$ cat config.mk
export PLATFORM = asap7
export DESIGN_NAME = fetch_top_flat
export DESIGN_NICKNAME = d
export VERILOG_FILES = /design/src/rtl/fetch_top_if.sv /design/src/rtl/fetch_top.sv /design/src/flat_wrapper.sv
export SDC_FILE = /design/constraint.sdc
export NUM_CORES = 1
export LEC_CHECK = 0
export BUFFER_PORTS_ARGS = -buffer_cell BUFx2_ASAP7_75t_R
export CAP_MARGIN = 20
export CORE_UTILIZATION = 45
export CORNER = BC
export CTS_BUF_LIST = BUFx16f_ASAP7_75t_R
export DETAILED_ROUTE_END_ITERATION = 10
export PLACE_DENSITY = 0.67
export SLEW_MARGIN = 20
export SYNTH_ARGS = -nofsm -noshare
export SYNTH_HDL_FRONTEND = slang
export SYNTH_SLANG_ARGS = --single-unit
$ cat constraint.sdc
# times in ps, capacitances in fF
create_clock -name clk -period 380 [get_ports clk]
set_input_delay 95 -clock clk [delete_from_list [all_inputs] [get_ports clk]]
set_output_delay 95 -clock clk [all_outputs]
set_load 1 [all_outputs]
$ cat src/rtl/fetch_top_if.sv
// Instruction-memory request/ready bus between the fetch stage (master) and instruction memory (slave).
interface fetch_top_if #(
  parameter int ADDR_SIZE  = 32,
  parameter int INSTR_SIZE = 32
);
  logic                  imem_req;
  logic [ADDR_SIZE-1:0]  imem_addr;
  logic                  imem_ready;
  logic [INSTR_SIZE-1:0] imem_data;

  modport master (output imem_req, output imem_addr, input imem_ready, input imem_data);
  modport slave  (input imem_req, input imem_addr, output imem_ready, output imem_data);
endinterface

$ cat src/rtl/fetch_top.sv
// Instruction-fetch stage: PC, variable-latency imem handshake, redirect/squash and a one-entry
// hold buffer that absorbs decode stalls.
module fetch_top #(
  parameter int                    ADDR_SIZE  = 32,
  parameter int                    INSTR_SIZE = 32,
  parameter logic [ADDR_SIZE-1:0]  RESET_PC   = 32'h0000_1000,
  parameter logic [INSTR_SIZE-1:0] NOP_INSTR  = 32'h0000_0000
) (
  input  logic                  clk,
  input  logic                  reset,
  input  logic                  stall,
  input  logic                  is_jump,
  input  logic [ADDR_SIZE-1:0]  jump_addr,
  input  logic                  branch_taken,
  input  logic [ADDR_SIZE-1:0]  branch_addr,
  fetch_top_if.master           imem,
  output logic [ADDR_SIZE-1:0]  out_pc,
  output logic [INSTR_SIZE-1:0] out_instruction,
  output logic                  out_valid
);

  typedef enum logic [1:0] {S_IDLE, S_REQ, S_HOLD, S_DRAIN} state_e;

  state_e                  state_q, state_d;
  logic [ADDR_SIZE-1:0]    pc_q, pc_d;
  logic [ADDR_SIZE-1:0]    addr_q, addr_d;
  logic [ADDR_SIZE-1:0]    out_pc_q, out_pc_d;
  logic [INSTR_SIZE-1:0]   out_instr_q, out_instr_d;
  logic                    out_valid_q, out_valid_d;
  logic                    buf_valid_q, buf_valid_d;
  logic [ADDR_SIZE-1:0]    buf_pc_q, buf_pc_d;
  logic [INSTR_SIZE-1:0]   buf_instr_q, buf_instr_d;
  logic [ADDR_SIZE-1:0]    redirect_pc_q, redirect_pc_d;
  logic                    redirect_pending_q, redirect_pending_d;

  logic                    req;
  logic                    resp;
  logic                    jump_accept;
  logic                    redirect;
  logic [ADDR_SIZE-1:0]    redirect_target;
  logic [ADDR_SIZE-1:0]    seq_pc;

  // A jump counts only when decode actually takes it, so a stalled jump redirects exactly once.
  assign jump_accept     = is_jump && out_valid_q && !stall;
  assign redirect        = branch_taken || jump_accept;
  assign redirect_target = branch_taken ? branch_addr : jump_addr;
  assign req             = (state_q == S_REQ) || (state_q == S_DRAIN);
  assign resp            = (state_q == S_REQ) && imem.imem_ready;
  assign seq_pc          = pc_q + ADDR_SIZE'(4);

  assign imem.imem_req   = req;
  assign imem.imem_addr  = addr_q;
  assign out_pc          = out_pc_q;
  assign out_instruction = out_instr_q;
  assign out_valid       = out_valid_q;

  always_comb begin
    state_d            = state_q;
    pc_d               = pc_q;
    addr_d             = addr_q;
    out_pc_d           = out_pc_q;
    out_instr_d        = out_instr_q;
    out_valid_d        = out_valid_q;
    buf_valid_d        = buf_valid_q;
    buf_pc_d           = buf_pc_q;
    buf_instr_d        = buf_instr_q;
    redirect_pc_d      = redirect_pc_q;
    redirect_pending_d = redirect_pending_q;

    if (redirect) begin
      out_valid_d = 1'b0;
      out_instr_d = NOP_INSTR;
      buf_valid_d = 1'b0;
      pc_d        = redirect_target;
      // An unanswered request must stay on the bus; its answer is dropped in DRAIN.
      if (req && !imem.imem_ready) begin
        redirect_pc_d      = redirect_target;
        redirect_pending_d = 1'b1;
        state_d            = S_DRAIN;
      end else begin
        addr_d             = redirect_target;
        redirect_pending_d = 1'b0;
        state_d            = S_REQ;
      end
    end else begin
      case (state_q)
        S_IDLE: state_d = S_REQ;
        S_REQ: begin
          if (resp) begin
            pc_d   = seq_pc;
            addr_d = seq_pc;
          end
          if (!stall) begin
            if (buf_valid_q) begin
              out_pc_d    = buf_pc_q;
              out_instr_d = buf_instr_q;
              out_valid_d = 1'b1;
              buf_valid_d = resp;
              buf_pc_d    = addr_q;
              buf_instr_d = imem.imem_data;
            end else if (resp) begin
              out_pc_d    = addr_q;
              out_instr_d = imem.imem_data;
              out_valid_d = 1'b1;
            end else begin
              out_valid_d = 1'b0;
              out_instr_d = NOP_INSTR;
            end
          end else if (resp) begin
            buf_valid_d = 1'b1;
            buf_pc_d    = addr_q;
            buf_instr_d = imem.imem_data;
            state_d     = S_HOLD;
          end
        end
        S_HOLD: begin
          if (!stall) begin
            out_pc_d    = buf_pc_q;
            out_instr_d = buf_instr_q;
            out_valid_d = buf_valid_q;
            buf_valid_d = 1'b0;
            addr_d      = pc_q;
            state_d     = S_REQ;
          end
        end
        S_DRAIN: begin
          if (redirect_pending_q && imem.imem_ready) begin
            addr_d             = redirect_pc_q;
            pc_d               = redirect_pc_q;
            redirect_pending_d = 1'b0;
            state_d            = S_REQ;
          end
        end
        default: state_d = S_IDLE;
      endcase
    end
  end

  always_ff @(posedge clk or negedge reset) begin
    if (!reset) begin
      state_q            <= S_IDLE;
      pc_q               <= RESET_PC;
      addr_q             <= RESET_PC;
      out_pc_q           <= RESET_PC;
      out_instr_q        <= NOP_INSTR;
      out_valid_q        <= 1'b0;
      buf_valid_q        <= 1'b0;
      buf_pc_q           <= '0;
      buf_instr_q        <= '0;
      redirect_pc_q      <= RESET_PC;
      redirect_pending_q <= 1'b0;
    end else begin
      state_q            <= state_d;
      pc_q               <= pc_d;
      addr_q             <= addr_d;
      out_pc_q           <= out_pc_d;
      out_instr_q        <= out_instr_d;
      out_valid_q        <= out_valid_d;
      buf_valid_q        <= buf_valid_d;
      buf_pc_q           <= buf_pc_d;
      buf_instr_q        <= buf_instr_d;
      redirect_pc_q      <= redirect_pc_d;
      redirect_pending_q <= redirect_pending_d;
    end
  end

endmodule

$ cat src/flat_wrapper.sv
// flat-port wrapper written by rule: the top's interface ports become plain ports
module fetch_top_flat 
#(
  parameter int                    ADDR_SIZE  = 32,
  parameter int                    INSTR_SIZE = 32,
  parameter logic [ADDR_SIZE-1:0]  RESET_PC   = 32'h0000_1000,
  parameter logic [INSTR_SIZE-1:0] NOP_INSTR  = 32'h0000_0000
)
  (clk, reset, stall, is_jump, jump_addr, branch_taken, branch_addr, out_pc, out_instruction, out_valid, imem_imem_req, imem_imem_addr, imem_imem_ready, imem_imem_data);
  fetch_top_if #(.ADDR_SIZE(ADDR_SIZE), .INSTR_SIZE(INSTR_SIZE)) imem_i ();
  input  logic clk;
  input  logic reset;
  input  logic stall;
  input  logic is_jump;
  input  logic [ADDR_SIZE-1:0] jump_addr;
  input  logic branch_taken;
  input  logic [ADDR_SIZE-1:0] branch_addr;
  output logic [ADDR_SIZE-1:0] out_pc;
  output logic [INSTR_SIZE-1:0] out_instruction;
  output logic out_valid;
  output wire logic [$bits(imem_i.imem_req)-1:0] imem_imem_req;
  output wire logic [$bits(imem_i.imem_addr)-1:0] imem_imem_addr;
  input wire logic [$bits(imem_i.imem_ready)-1:0] imem_imem_ready;
  input wire logic [$bits(imem_i.imem_data)-1:0] imem_imem_data;
  assign imem_imem_req = imem_i.imem_req;
  assign imem_imem_addr = imem_i.imem_addr;
  assign imem_i.imem_ready = imem_imem_ready;
  assign imem_i.imem_data = imem_imem_data;
  fetch_top #(.ADDR_SIZE(ADDR_SIZE), .INSTR_SIZE(INSTR_SIZE), .RESET_PC(RESET_PC), .NOP_INSTR(NOP_INSTR)) u_core (.clk(clk), .reset(reset), .stall(stall), .is_jump(is_jump), .jump_addr(jump_addr), .branch_taken(branch_taken), .branch_addr(branch_addr), .imem(imem_i), .out_pc(out_pc), .out_instruction(out_instruction), .out_valid(out_valid));
endmodule
==> results of run 1 <==
==> Yosys cell counts, drive strengths merged <==
master	number
OAI21	29
OR5	7
AOI211	15
NOR3	6
AND2	100
OA21	129
AOI21	8
OA211	61
AND3	23
AO22	37
AO32	36
OA22	4
NAND3	1
OAI22	17
OR3	46
AO221	4
NOR2	32
XNOR2	4
AND4	3
OA31	5
AOI22	1
AO21	150
OA221	4
NAND2	114
OR2	15
AOI221	10
INV	167
OR4	33
TIEHI	1
AO31	5
BUF	127
DFFASRHQN	229
XOR2	4
==> flip-flops by register name, indices dropped and copies added, names as in the netlist <==
name,cells
u_core.buf_instr_q,32
u_core.buf_pc_q,32
u_core.imem.imem_addr,32
u_core.out_instruction,32
u_core.out_pc,32
u_core.pc_q,32
u_core.redirect_pc_q,32
u_core.state_q,2
u_core.buf_valid_q,1
u_core.out_valid,1
u_core.redirect_pending_q,1
==> through the flow <==
step                      hold slack (ps)  power, uW  area (sq um)  worst slack (ps)
final                               38.29       3543         226.8             70.52
after global routing                39.63       3660         226.8             61.82
after CTS                           38.32       3550         226.8             82.28
after detailed placement            38.15       2845         221.3             66.04
after global placement              37.44       2829         221.3             71.25
after floorplan                     36.19       2551         208.3             112.1
==> cell families after synthesis <==
kind of cell / Yosys count / share of synthesized area [%]
buf+inv: 294 / 8.660
compound gates: 515 / 29.46
xor+xnor: 8 / 0.6470
simple gates: 380 / 17.44
flops: 229 / 43.77
other cells: 1 / 0.02206
==> layer usage <==
metal / GRT usage, % / routed length, um / vias up
M7: 0.04238 / 2 / -
M1: - / - / 5412
M3: 20.29 / 2205 / 1169
M5: 2.300 / 145 / 2
M6: 0 / 0 / 2
M4: 2.611 / 577 / 138
M2: 27.96 / 1942 / 8444
==> power groups by stage <==
stage	clock network (uW)	logic [uW]	registers, uW
CTS	719	1370	1460
global route	746	1430	1480
global placement	0	1350	1480
detailed placement	0	1360	1480
finish	712	1370	1460
floorplan	0	1130	1420
==> how the worst min path moves through the flow <==
| stage | slack (ps) | endpoint | start | depth (start not counted) |
|---|---|---|---|---|
| floorplan | 36 | u_core.pc_q[0] | u_core.pc_q[0] | 1 |
| global placement | 37 | u_core.pc_q[1] | u_core.pc_q[1] | 1 |
| detailed placement | 38 | u_core.pc_q[1] | u_core.pc_q[1] | 1 |
| CTS | 38 | u_core.pc_q[1] | u_core.pc_q[1] | 1 |
| global route | 40 | u_core.pc_q[1] | u_core.pc_q[1] | 1 |
| finish | 38 | u_core.pc_q[1] | u_core.pc_q[1] | 1 |
==> layout make-up <==
type	count	share of cell area, %
Clock inverter	9	0.2957
Multi-Input combinational cell	903	41.59
Timing Repair Buffer	239	8.087
Clock buffer	15	2.122
Sequential cell	229	38.28
Inverter	167	3.234
Tap cell	154	1.980
Tie cell	229	4.417
==> critical path: cells and delay by family, from the launching register on <==
| kind | cells | cell delay [ps] |
|---|---|---|
| buf+inv | 3 | 102 |
| compound gates | 3 | 72 |
| flops | 1 | 68 |
| simple gates | 1 | 16 |
==> impl_metrics.env, run 1 <==
export IMPL_status="finished, final reports clean"
export IMPL_arrival_ps=348
export IMPL_final_cells=1945
export IMPL_clk_latency_ps=57
export IMPL_hold_viol_final=0
export IMPL_slew_violations=0
export IMPL_max_cap_violations=0
export IMPL_vias=15170
export IMPL_drcViolationCount=0
export IMPL_ys_warn_count=1
export IMPL_synth_top_area_share_pct=43.77
export IMPL_p_clk_share_pct=20.1
export IMPL_vias_per_cell=7.798
export IMPL_netSwitchingPower_uw=1243
export IMPL_syn_area_sq_um=198.3
export IMPL_critical_path_cell_chain="INVx2 > BUFx3 > AO21x2 > BUFx6f > NAND2x1 > OA211x2 > AO21x1"
export IMPL_path_max_fanout=39
export IMPL_hpwl_um=3443
export IMPL_syn2layout_area_growth_pct=14.36
export IMPL_crit_type="reg -> reg"
export IMPL_power_internal_uw=2300
export IMPL_ir_drop_mv=6.137
export IMPL_r2r_setup_slack_ps=71
export IMPL_fin_crit_ps=309.5
export IMPL_slowest_delay_ps=68
export IMPL_crit_path_start_kind="flip-flop"
export IMPL_nets=1885
export IMPL_gp_congestion=0.5777
export IMPL_cts_sinks=229
export IMPL_drt_wirelength_per_cell_um=2.505
export IMPL_io_buffers=199
export IMPL_synth_area_per_cell_sq_um=0.1390
export IMPL_worstSetupEndpointType="flip-flop"
export IMPL_pwr_share_seq_pct=41.3
export IMPL_netlist_cell_type_count=40
export IMPL_fin_util_pct=52.07
export IMPL_setup_viol=0
export IMPL_num_rows=77
export IMPL_crit_end="u_core.out_pc[18]"
export IMPL_synth_seq_cells=229
export IMPL_drt_iter0_markers=421
export IMPL_switching_share_pct=35.10
export IMPL_dp_cells=1921
export IMPL_insertedDiodeCount=0
export IMPL_hold_path_class="reg -> reg"
export IMPL_p_comb_share_pct=38.6
export IMPL_critPathLaunch="u_core.state_q[1]"
export IMPL_powerDensity_nw_per_um2=15620
export IMPL_rsz0062_at_grt="false"
export IMPL_synth_top_cells_by_area="DFFASRHQNx1, OA21x2, AO21x1, NAND2x1, AND2x2"
export IMPL_timing_rr_start="u_core.state_q[1]"
export IMPL_numCtsBuffers=14
export IMPL_max_freq_ghz=3.231
export IMPL_cts_path_max_buffers=3
export IMPL_reg2reg_to="u_core.out_pc[18]"
export IMPL_overflow=0
export IMPL_grtUsageTotal_pct=10.79
export IMPL_dr_pass1_iters=5
export IMPL_layout_drive_gt1_share_pct=33.61
export IMPL_synthCells=1427
export IMPL_critPathRequiredTime_ps=419
export IMPL_fp_dieW_um=22.99
export IMPL_crit_slowest_cell="DFFASRHQNx1"
export IMPL_path_clk_slew_ps=14
export IMPL_detail_route_antenna_nets=0
export IMPL_fin_worst_skew_ps=6.394
export IMPL_ctsHoldBuffers=0
export IMPL_tns_ps=0
export IMPL_cts_tree="built"
export IMPL_fill_cells=2315
export IMPL_grt_pass1_vias=13220
export IMPL_routed_wl_um=4873
export IMPL_synth_top_area_cell="DFFASRHQNx1"
export IMPL_multi_input_area_sq_um=94.32
export IMPL_io_pins=200
export IMPL_reg2reg_depth=7
export IMPL_design_die_area_sq_um=528.6
export IMPL_core_area_sq_um=435.6
export IMPL_clock_root_buffer="BUFx16f"
export IMPL_grt_pass1_wl_um=7399
export IMPL_initial_core_util_pct=45.53
export IMPL_period_share_pct=81.44
export IMPL_grt_max_degree=66
export IMPL_final_cell_mix="DFFASRHQNx1, TIEHIx1, BUFx2"
export IMPL_ys_seq_area_share_pct=43.77
export IMPL_seq_area_sq_um=86.81
export IMPL_h_tree_depth=1
export IMPL_cts_setup_buffers=0
export IMPL_worst_slew_pin_slew_ps=184.8
export IMPL_post_cts_resized=0
export IMPL_slew_headroom_pct=42.26
export IMPL_p_leak_uw=0.1098
export IMPL_die_y_um=22.99
(Power assumes the default switching activity.)
==> run 2, diff against run 1 <==
--- a/config.mk
+++ b/config.mk
@@ -5,6 +5,7 @@
 export SDC_FILE = /design/constraint.sdc
 export NUM_CORES = 1
 export LEC_CHECK = 0
+export ABC_AREA = 1
 export BUFFER_PORTS_ARGS = -buffer_cell BUFx2_ASAP7_75t_R
 export CAP_MARGIN = 20
 export CORE_UTILIZATION = 45
==> constraint.sdc (replaced) <==
# times in ps, capacitances in fF
create_clock -name clk -period 290 [get_ports clk]
set_input_delay 72.5 -clock clk [delete_from_list [all_inputs] [get_ports clk]]
set_output_delay 72.5 -clock clk [all_outputs]
set_load 1 [all_outputs]
==> run 2 against run 1 <==
  * Non-clock buffer count is 14 higher
  * First-iteration DRC count is 20% lower
  * Register-to-register slack worse by 43 ps
  * Power is 89% higher
  * Clock power is 31% higher
  * Global-route usage is 0.66 points lower
  * Flip-flop and latch count stayed put
  * Critical path depth is 2 higher
  * Critical path type unchanged
==> impl_metrics.env, run 2 <==
export IMPL_status="finished, final reports clean"
export IMPL_grtUsageTotal_pct=10.13
export IMPL_setup_slack_ps=27.54
export IMPL_routed_wl_um=4526
export IMPL_synth_top_area_share_pct=42.96
export IMPL_num_rows=78
export IMPL_fill_cells=2418
export IMPL_crit_end="u_core.out_pc[25]"
export IMPL_ir_drop_mv=11.08
export IMPL_timing_rr_start="u_core.state_q[0]"
export IMPL_p_comb_share_pct=51.7
export IMPL_ys_flop_type="DFFASRHQNx1"
export IMPL_powerDensity_nw_per_um2=28410
export IMPL_seq_area_sq_um=86.81
export IMPL_ys_seq_area_share_pct=42.96
export IMPL_slew_headroom_pct=47.46
export IMPL_fin_worst_skew_ps=6.016
export IMPL_tns_ps=0
export IMPL_cts_path_max_buffers=3
export IMPL_core_area_sq_um=444.7
export IMPL_pwr_share_seq_pct=34.4
export IMPL_drt_wirelength_per_cell_um=2.188
export IMPL_final_cell_mix="DFFASRHQNx1, TIEHIx1, INVx1"
export IMPL_synthArstFlopShare_pct=100.0
export IMPL_fin_crit_ps=262.5
export IMPL_synth_top_cells_by_area="DFFASRHQNx1, NOR2x1, AND2x2, AO21x1, AOI21x1"
export IMPL_critical_path_cell_chain="INVx2 > NOR2x2 > INVx1 > AO21x1 > NOR2x2 > OAI21x1 > BUFx6f > AOI211x1 > AO21x2"
export IMPL_critPathLaunch="u_core.state_q[0]"
export IMPL_reg2reg_to="u_core.out_pc[25]"
export IMPL_h_tree_depth=1
export IMPL_period_share_pct=90.50
export IMPL_path_clk_slew_ps=14
export IMPL_yosysMostFrequentCell="DFFASRHQNx1"
export IMPL_max_cap_violations=0
export IMPL_setup_viol=0
export IMPL_p_leak_uw=0.1127
export IMPL_r2r_setup_slack_ps=28
export IMPL_slowest_delay_ps=58
export IMPL_clock_root_buffer="BUFx16f"
export IMPL_power_internal_uw=3923
export IMPL_switching_share_pct=41.43
export IMPL_synth_seq_cells=229
export IMPL_grt_pass1_wl_um=7093
export IMPL_cts_setup_buffers=0
export IMPL_pre_cts_ws_ps=16.88
export IMPL_netSwitchingPower_uw=2776
export IMPL_crit_type="reg -> reg"
export IMPL_hpwl_um=3439
export IMPL_overflow=0
export IMPL_grt_max_degree=58
export IMPL_worstSetupEndpointType="flip-flop"
export IMPL_hold_path_class="in -> async"
export IMPL_layout_drive_gt1_share_pct=25.56
export IMPL_slew_violations=0
export IMPL_syn2layout_area_growth_pct=16.68
export IMPL_insertedDiodeCount=0
export IMPL_detail_route_antenna_nets=0
export IMPL_vias=14530
export IMPL_synthCells=1505
export IMPL_synth_top_area_cell="DFFASRHQNx1"
export IMPL_multi_input_area_sq_um=98.82
export IMPL_power_uw=6699
export IMPL_ys_warn_count=1
export IMPL_grt_pass1_vias=13070
export IMPL_syn_area_sq_um=202.1
export IMPL_initial_core_util_pct=45.45
export IMPL_netlist_cell_type_count=31
export IMPL_io_pins=200
export IMPL_cts_tree="built"
export IMPL_p_clk_share_pct=13.9
export IMPL_critPathRequiredTime_ps=328
export IMPL_rsz0062_at_grt="false"
export IMPL_worst_slew_pin_slew_ps=168.1
export IMPL_whs_ps=21.11
export IMPL_ctsHoldBuffers=0
export IMPL_max_freq_ghz=3.810
export IMPL_fp_dieW_um=23.19
export IMPL_design_die_area_sq_um=537.8
export IMPL_hold_viol_final=0
export IMPL_io_buffers=199
export IMPL_post_cts_resized=0
export IMPL_gp_congestion=0.5506
export IMPL_crit_path_start_kind="flip-flop"
export IMPL_cts_sinks=229
export IMPL_drt_iter0_markers=335
export IMPL_clk_latency_ps=56
export IMPL_numCtsBuffers=14
export IMPL_dr_pass1_iters=4
export IMPL_die_y_um=23.19
export IMPL_arrival_ps=301
export IMPL_reg2reg_depth=9
export IMPL_vias_per_cell=7.024
export IMPL_nets=2009
export IMPL_yosys_top_cells_count="DFFASRHQNx1, INVx1, NOR2x1, AND2x2, AO21x1"
export IMPL_crit_slowest_cell="DFFASRHQNx1"
export IMPL_fin_util_pct=53.03
export IMPL_cp_common_cell="NOR2x2"
export IMPL_drcViolationCount=0
export IMPL_path_max_fanout=14
export IMPL_synth_area_per_cell_sq_um=0.1343
[run 2: worst max-delay path, delay by kind of cell (launching register included)]
| family | cells | cell delay [ps] |
|---|---|---|
| flops | 1 | 58 |
| simple gates | 2 | 21 |
| compound gates | 4 | 84 |
| buf+inv | 3 | 70 |
[run 2: power groups by stage]
stage / logic [uW] / registers [uW] / clock network, uW
3_5_place_dp: 3460 / 2330 / 0
5_1_grt: 3650 / 2340 / 974
3_3_place_gp: 3430 / 2330 / 0
6_report: 3460 / 2300 / 931
4_1_cts: 3470 / 2310 / 942
2_1_floorplan: 2910 / 2240 / 0
[run 2: routing by layer]
layer	GRT usage, %	up-vias	wire length [um]
M6	0	0	0
M5	1.598	0	103
M4	2.314	109	491
M7	0	-	0
M3	18.33	897	1990
M1	-	5462	-
M2	27.83	8065	1939
[run 2: kinds of logic (layout without fill, tap and decap cells)]
group / count (synthesis) / count (layout) / share of synthesized area (%)
AO/OA/AOI/OAI: 472 / 472 / 26.41
XOR/XNOR: 11 / 11 / 0.8730
buffers and inverters: 304 / 484 / 8.181
flip-flops: 229 / 229 / 42.96
other: 1 / 229 / 0.02164
AND/OR/NAND/NOR: 488 / 488 / 21.56
[run 2: cell type report]
class	count	share of cell area [%]
inverter	209	3.908
tap	156	1.929
timing repair buffer	253	8.817
sequential	229	36.81
clock buffer	15	2.040
multi-input combinational	971	41.91
tie	229	4.248
clock inverter	7	0.3339
[run 2: worst min path at each step]
| stage | from | endpoint | slack [ps] | cells after the start |
|---|---|---|---|---|
| CTS | reset | u_core.out_instruction[24] | 20 | 1 |
| global placement | u_core.redirect_pc_q[0] | u_core.redirect_pc_q[0] | 39 | 1 |
| finish | reset | u_core.out_instruction[24] | 21 | 1 |
| detailed placement | u_core.redirect_pc_q[1] | u_core.redirect_pc_q[1] | 39 | 1 |
| floorplan | u_core.redirect_pc_q[0] | u_core.redirect_pc_q[0] | 38 | 1 |
| global route | reset | u_core.out_instruction[24] | 17 | 1 |
[run 2: per-stage QoR]
stage	cells	instance area, sq um
after floorplan	1733	212.1
after global placement	2047	230.2
after detailed placement	2047	230.2
after CTS	2069	235.8
after global routing	2069	235.8
final	2069	235.8
==> run 3, diff against run 2 <==
--- a/config.mk
+++ b/config.mk
@@ -8,6 +8,7 @@
 export ABC_AREA = 1
 export BUFFER_PORTS_ARGS = -buffer_cell BUFx2_ASAP7_75t_R
 export CAP_MARGIN = 20
+export CORE_ASPECT_RATIO = 1.2
 export CORE_UTILIZATION = 45
 export CORNER = BC
 export CTS_BUF_LIST = BUFx16f_ASAP7_75t_R
==> run 3 against run 2 <==
  * Count of clock-buffer cells in the layout is 2 lower
  * Sequential share of layout area increased by 0.13 points
  * Highest routed layer unchanged
  * Global-route usage increased by 0.12 points
  * Combinational power increased by 2%
==> impl_metrics.env, run 3 (synthesis gave the netlist of run 2 again) <==
export IMPL_p_leak_uw=0.1110
export IMPL_fin_worst_skew_ps=5.737
export IMPL_top_usage_layer="M2"
export IMPL_syn2layout_area_growth_pct=16.26
export IMPL_grt_pass1_vias=13300
export IMPL_numCtsBuffers=13
export IMPL_crit_end="u_core.out_instruction[20]"
export IMPL_insertedDiodeCount=0
export IMPL_hpwl_um=3452
export IMPL_max_cap_violations=0
export IMPL_drt_iter0_markers=237
export IMPL_hold_path_class="in -> async"
export IMPL_final_cells=2081
export IMPL_wl_m3_um=2219
export IMPL_h_tree_depth=1
export IMPL_reg2reg_to="u_core.out_instruction[20]"
export IMPL_clock_root_buffer="BUFx16f"
export IMPL_ir_drop_mv=9.741
export IMPL_critical_path_cell_chain="INVx2 > NOR2x2 > BUFx3 > NOR2x1 > INVx2 > BUFx6f > AO32x1 > AO22x1"
export IMPL_nets=2007
export IMPL_path_clk_slew_ps=16
export IMPL_slew_headroom_pct=49.32
export IMPL_grt_use_m3_pct=20.48
export IMPL_io_buffers=199
export IMPL_reg2reg_depth=8
export IMPL_ctsHoldBuffers=0
export IMPL_grt_max_degree=51
export IMPL_clk_latency_ps=54
export IMPL_slowest_delay_ps=60
export IMPL_powerDensity_nw_per_um2=28280
export IMPL_use_m4_pct=2.276
export IMPL_worstSetupEndpointType="flip-flop"
export IMPL_vias=14480
export IMPL_design_die_area_sq_um=538.2
export IMPL_cts_tree="built"
export IMPL_path_max_fanout=21
export IMPL_timing_rr_start="u_core.state_q[0]"
export IMPL_final_cell_mix="DFFASRHQNx1, TIEHIx1, INVx1"
export IMPL_critPathLaunch="u_core.state_q[0]"
export IMPL_fin_util_pct=53.11
export IMPL_cp_common_cell="INVx2"
export IMPL_period_share_pct=92.22
export IMPL_core_area_sq_um=442.4
export IMPL_rsz0062_at_grt="false"
export IMPL_worst_slew_pin_slew_ps=162.2
export IMPL_r2r_setup_slack_ps=23
export IMPL_arrival_ps=315
export IMPL_gp_congestion=0.5805
export IMPL_tns_ps=0
export IMPL_fin_crit_ps=267.4
export IMPL_status="finished, final reports clean"
export IMPL_detail_route_antenna_nets=0
export IMPL_crit_slowest_cell="DFFASRHQNx1"
export IMPL_dr_pass1_iters=4
export IMPL_wirelength_m2_um=1765
export IMPL_crit_path_start_kind="flip-flop"
export IMPL_post_cts_resized=0
export IMPL_max_freq_ghz=3.739
export IMPL_routed_wl_um=4579
export IMPL_vias_per_cell=6.958
export IMPL_grt_util_m2_pct=25.82
export IMPL_io_pins=200
export IMPL_cts_path_max_buffers=3
export IMPL_drcViolationCount=0
export IMPL_setup_viol=0
export IMPL_place_area_sq_um=230.3
export IMPL_initial_core_util_pct=45.68
export IMPL_num_rows=85
export IMPL_crit_type="reg -> reg"
export IMPL_whs_ps=20.77
export IMPL_die_y_um=25.21
export IMPL_cts_sinks=229
export IMPL_fp_dieW_um=21.35
export IMPL_slew_violations=0
export IMPL_overflow=0
export IMPL_critPathRequiredTime_ps=337
export IMPL_dp_cells=2060
export IMPL_grt_pass1_wl_um=7221
export IMPL_design_area_sq_um=235.0
export IMPL_grtUsageTotal_pct=10.25
export IMPL_hold_viol_final=0
export IMPL_route_m4_wl_um=502
export IMPL_layout_drive_gt1_share_pct=25.38
export IMPL_cts_setup_buffers=0
export IMPL_drt_wirelength_per_cell_um=2.200
==> run 3: worst min path at each step <==
stage | slack, ps | cells past startpoint | startpoint | to
2_1_floorplan | 38 | 1 | u_core.redirect_pc_q[0] | u_core.redirect_pc_q[0]
3_3_place_gp | 39 | 1 | u_core.redirect_pc_q[0] | u_core.redirect_pc_q[0]
3_5_place_dp | 40 | 1 | u_core.redirect_pc_q[0] | u_core.redirect_pc_q[0]
4_1_cts | 19 | 1 | reset | u_core.out_instruction[13]
5_1_grt | 20 | 1 | reset | u_core.buf_instr_q[19]
6_report | 21 | 1 | reset | u_core.out_instruction[13]
==> run 3: power by group <==
part           total [uW]  switching (uW)  internal (uW)
combinational        3520            1950           1560
clock                 845             423            422
sequential           2280             391           1890
==> run 3: critical path, delay by kind of cell, from the launching register on <==
kind	cells	cell delay (ps)
DFF	1	60
AOI/OAI and AO/OA	2	47
and+or+nand+nor	2	30
buffers and inverters	4	112
==> run 3: stage by stage <==
| step | power, uW | setup slack [ps] |
|---|---|---|
| floorplan | 5148 | 34.02 |
| global placement | 5783 | 6.167 |
| detailed placement | 5825 | 3.145 |
| CTS | 6664 | 30.10 |
| global route | 6892 | 13.91 |
| finish | 6645 | 22.57 |
==> run 3: final cells by class <==
type / count / area, sq um
Multi-Input combinational cell: 971 / 98.82
Clock buffer: 13 / 4.170
Timing Repair Buffer: 252 / 20.47
Clock inverter: 8 / 0.4957
Tap cell: 170 / 4.957
Inverter: 209 / 9.215
Tie cell: 229 / 10.02
Fill cell: 2394 / 207.5
Sequential cell: 229 / 86.81
==> run 3: per-layer routing <==
metal | up-vias | part of all wire [%]
M7 | - | 0
M4 | 83 | 11
M2 | 8000 | 39
M3 | 938 | 48
M6 | 0 | 0
M5 | 0 | 2.0
M1 | 5458 | -
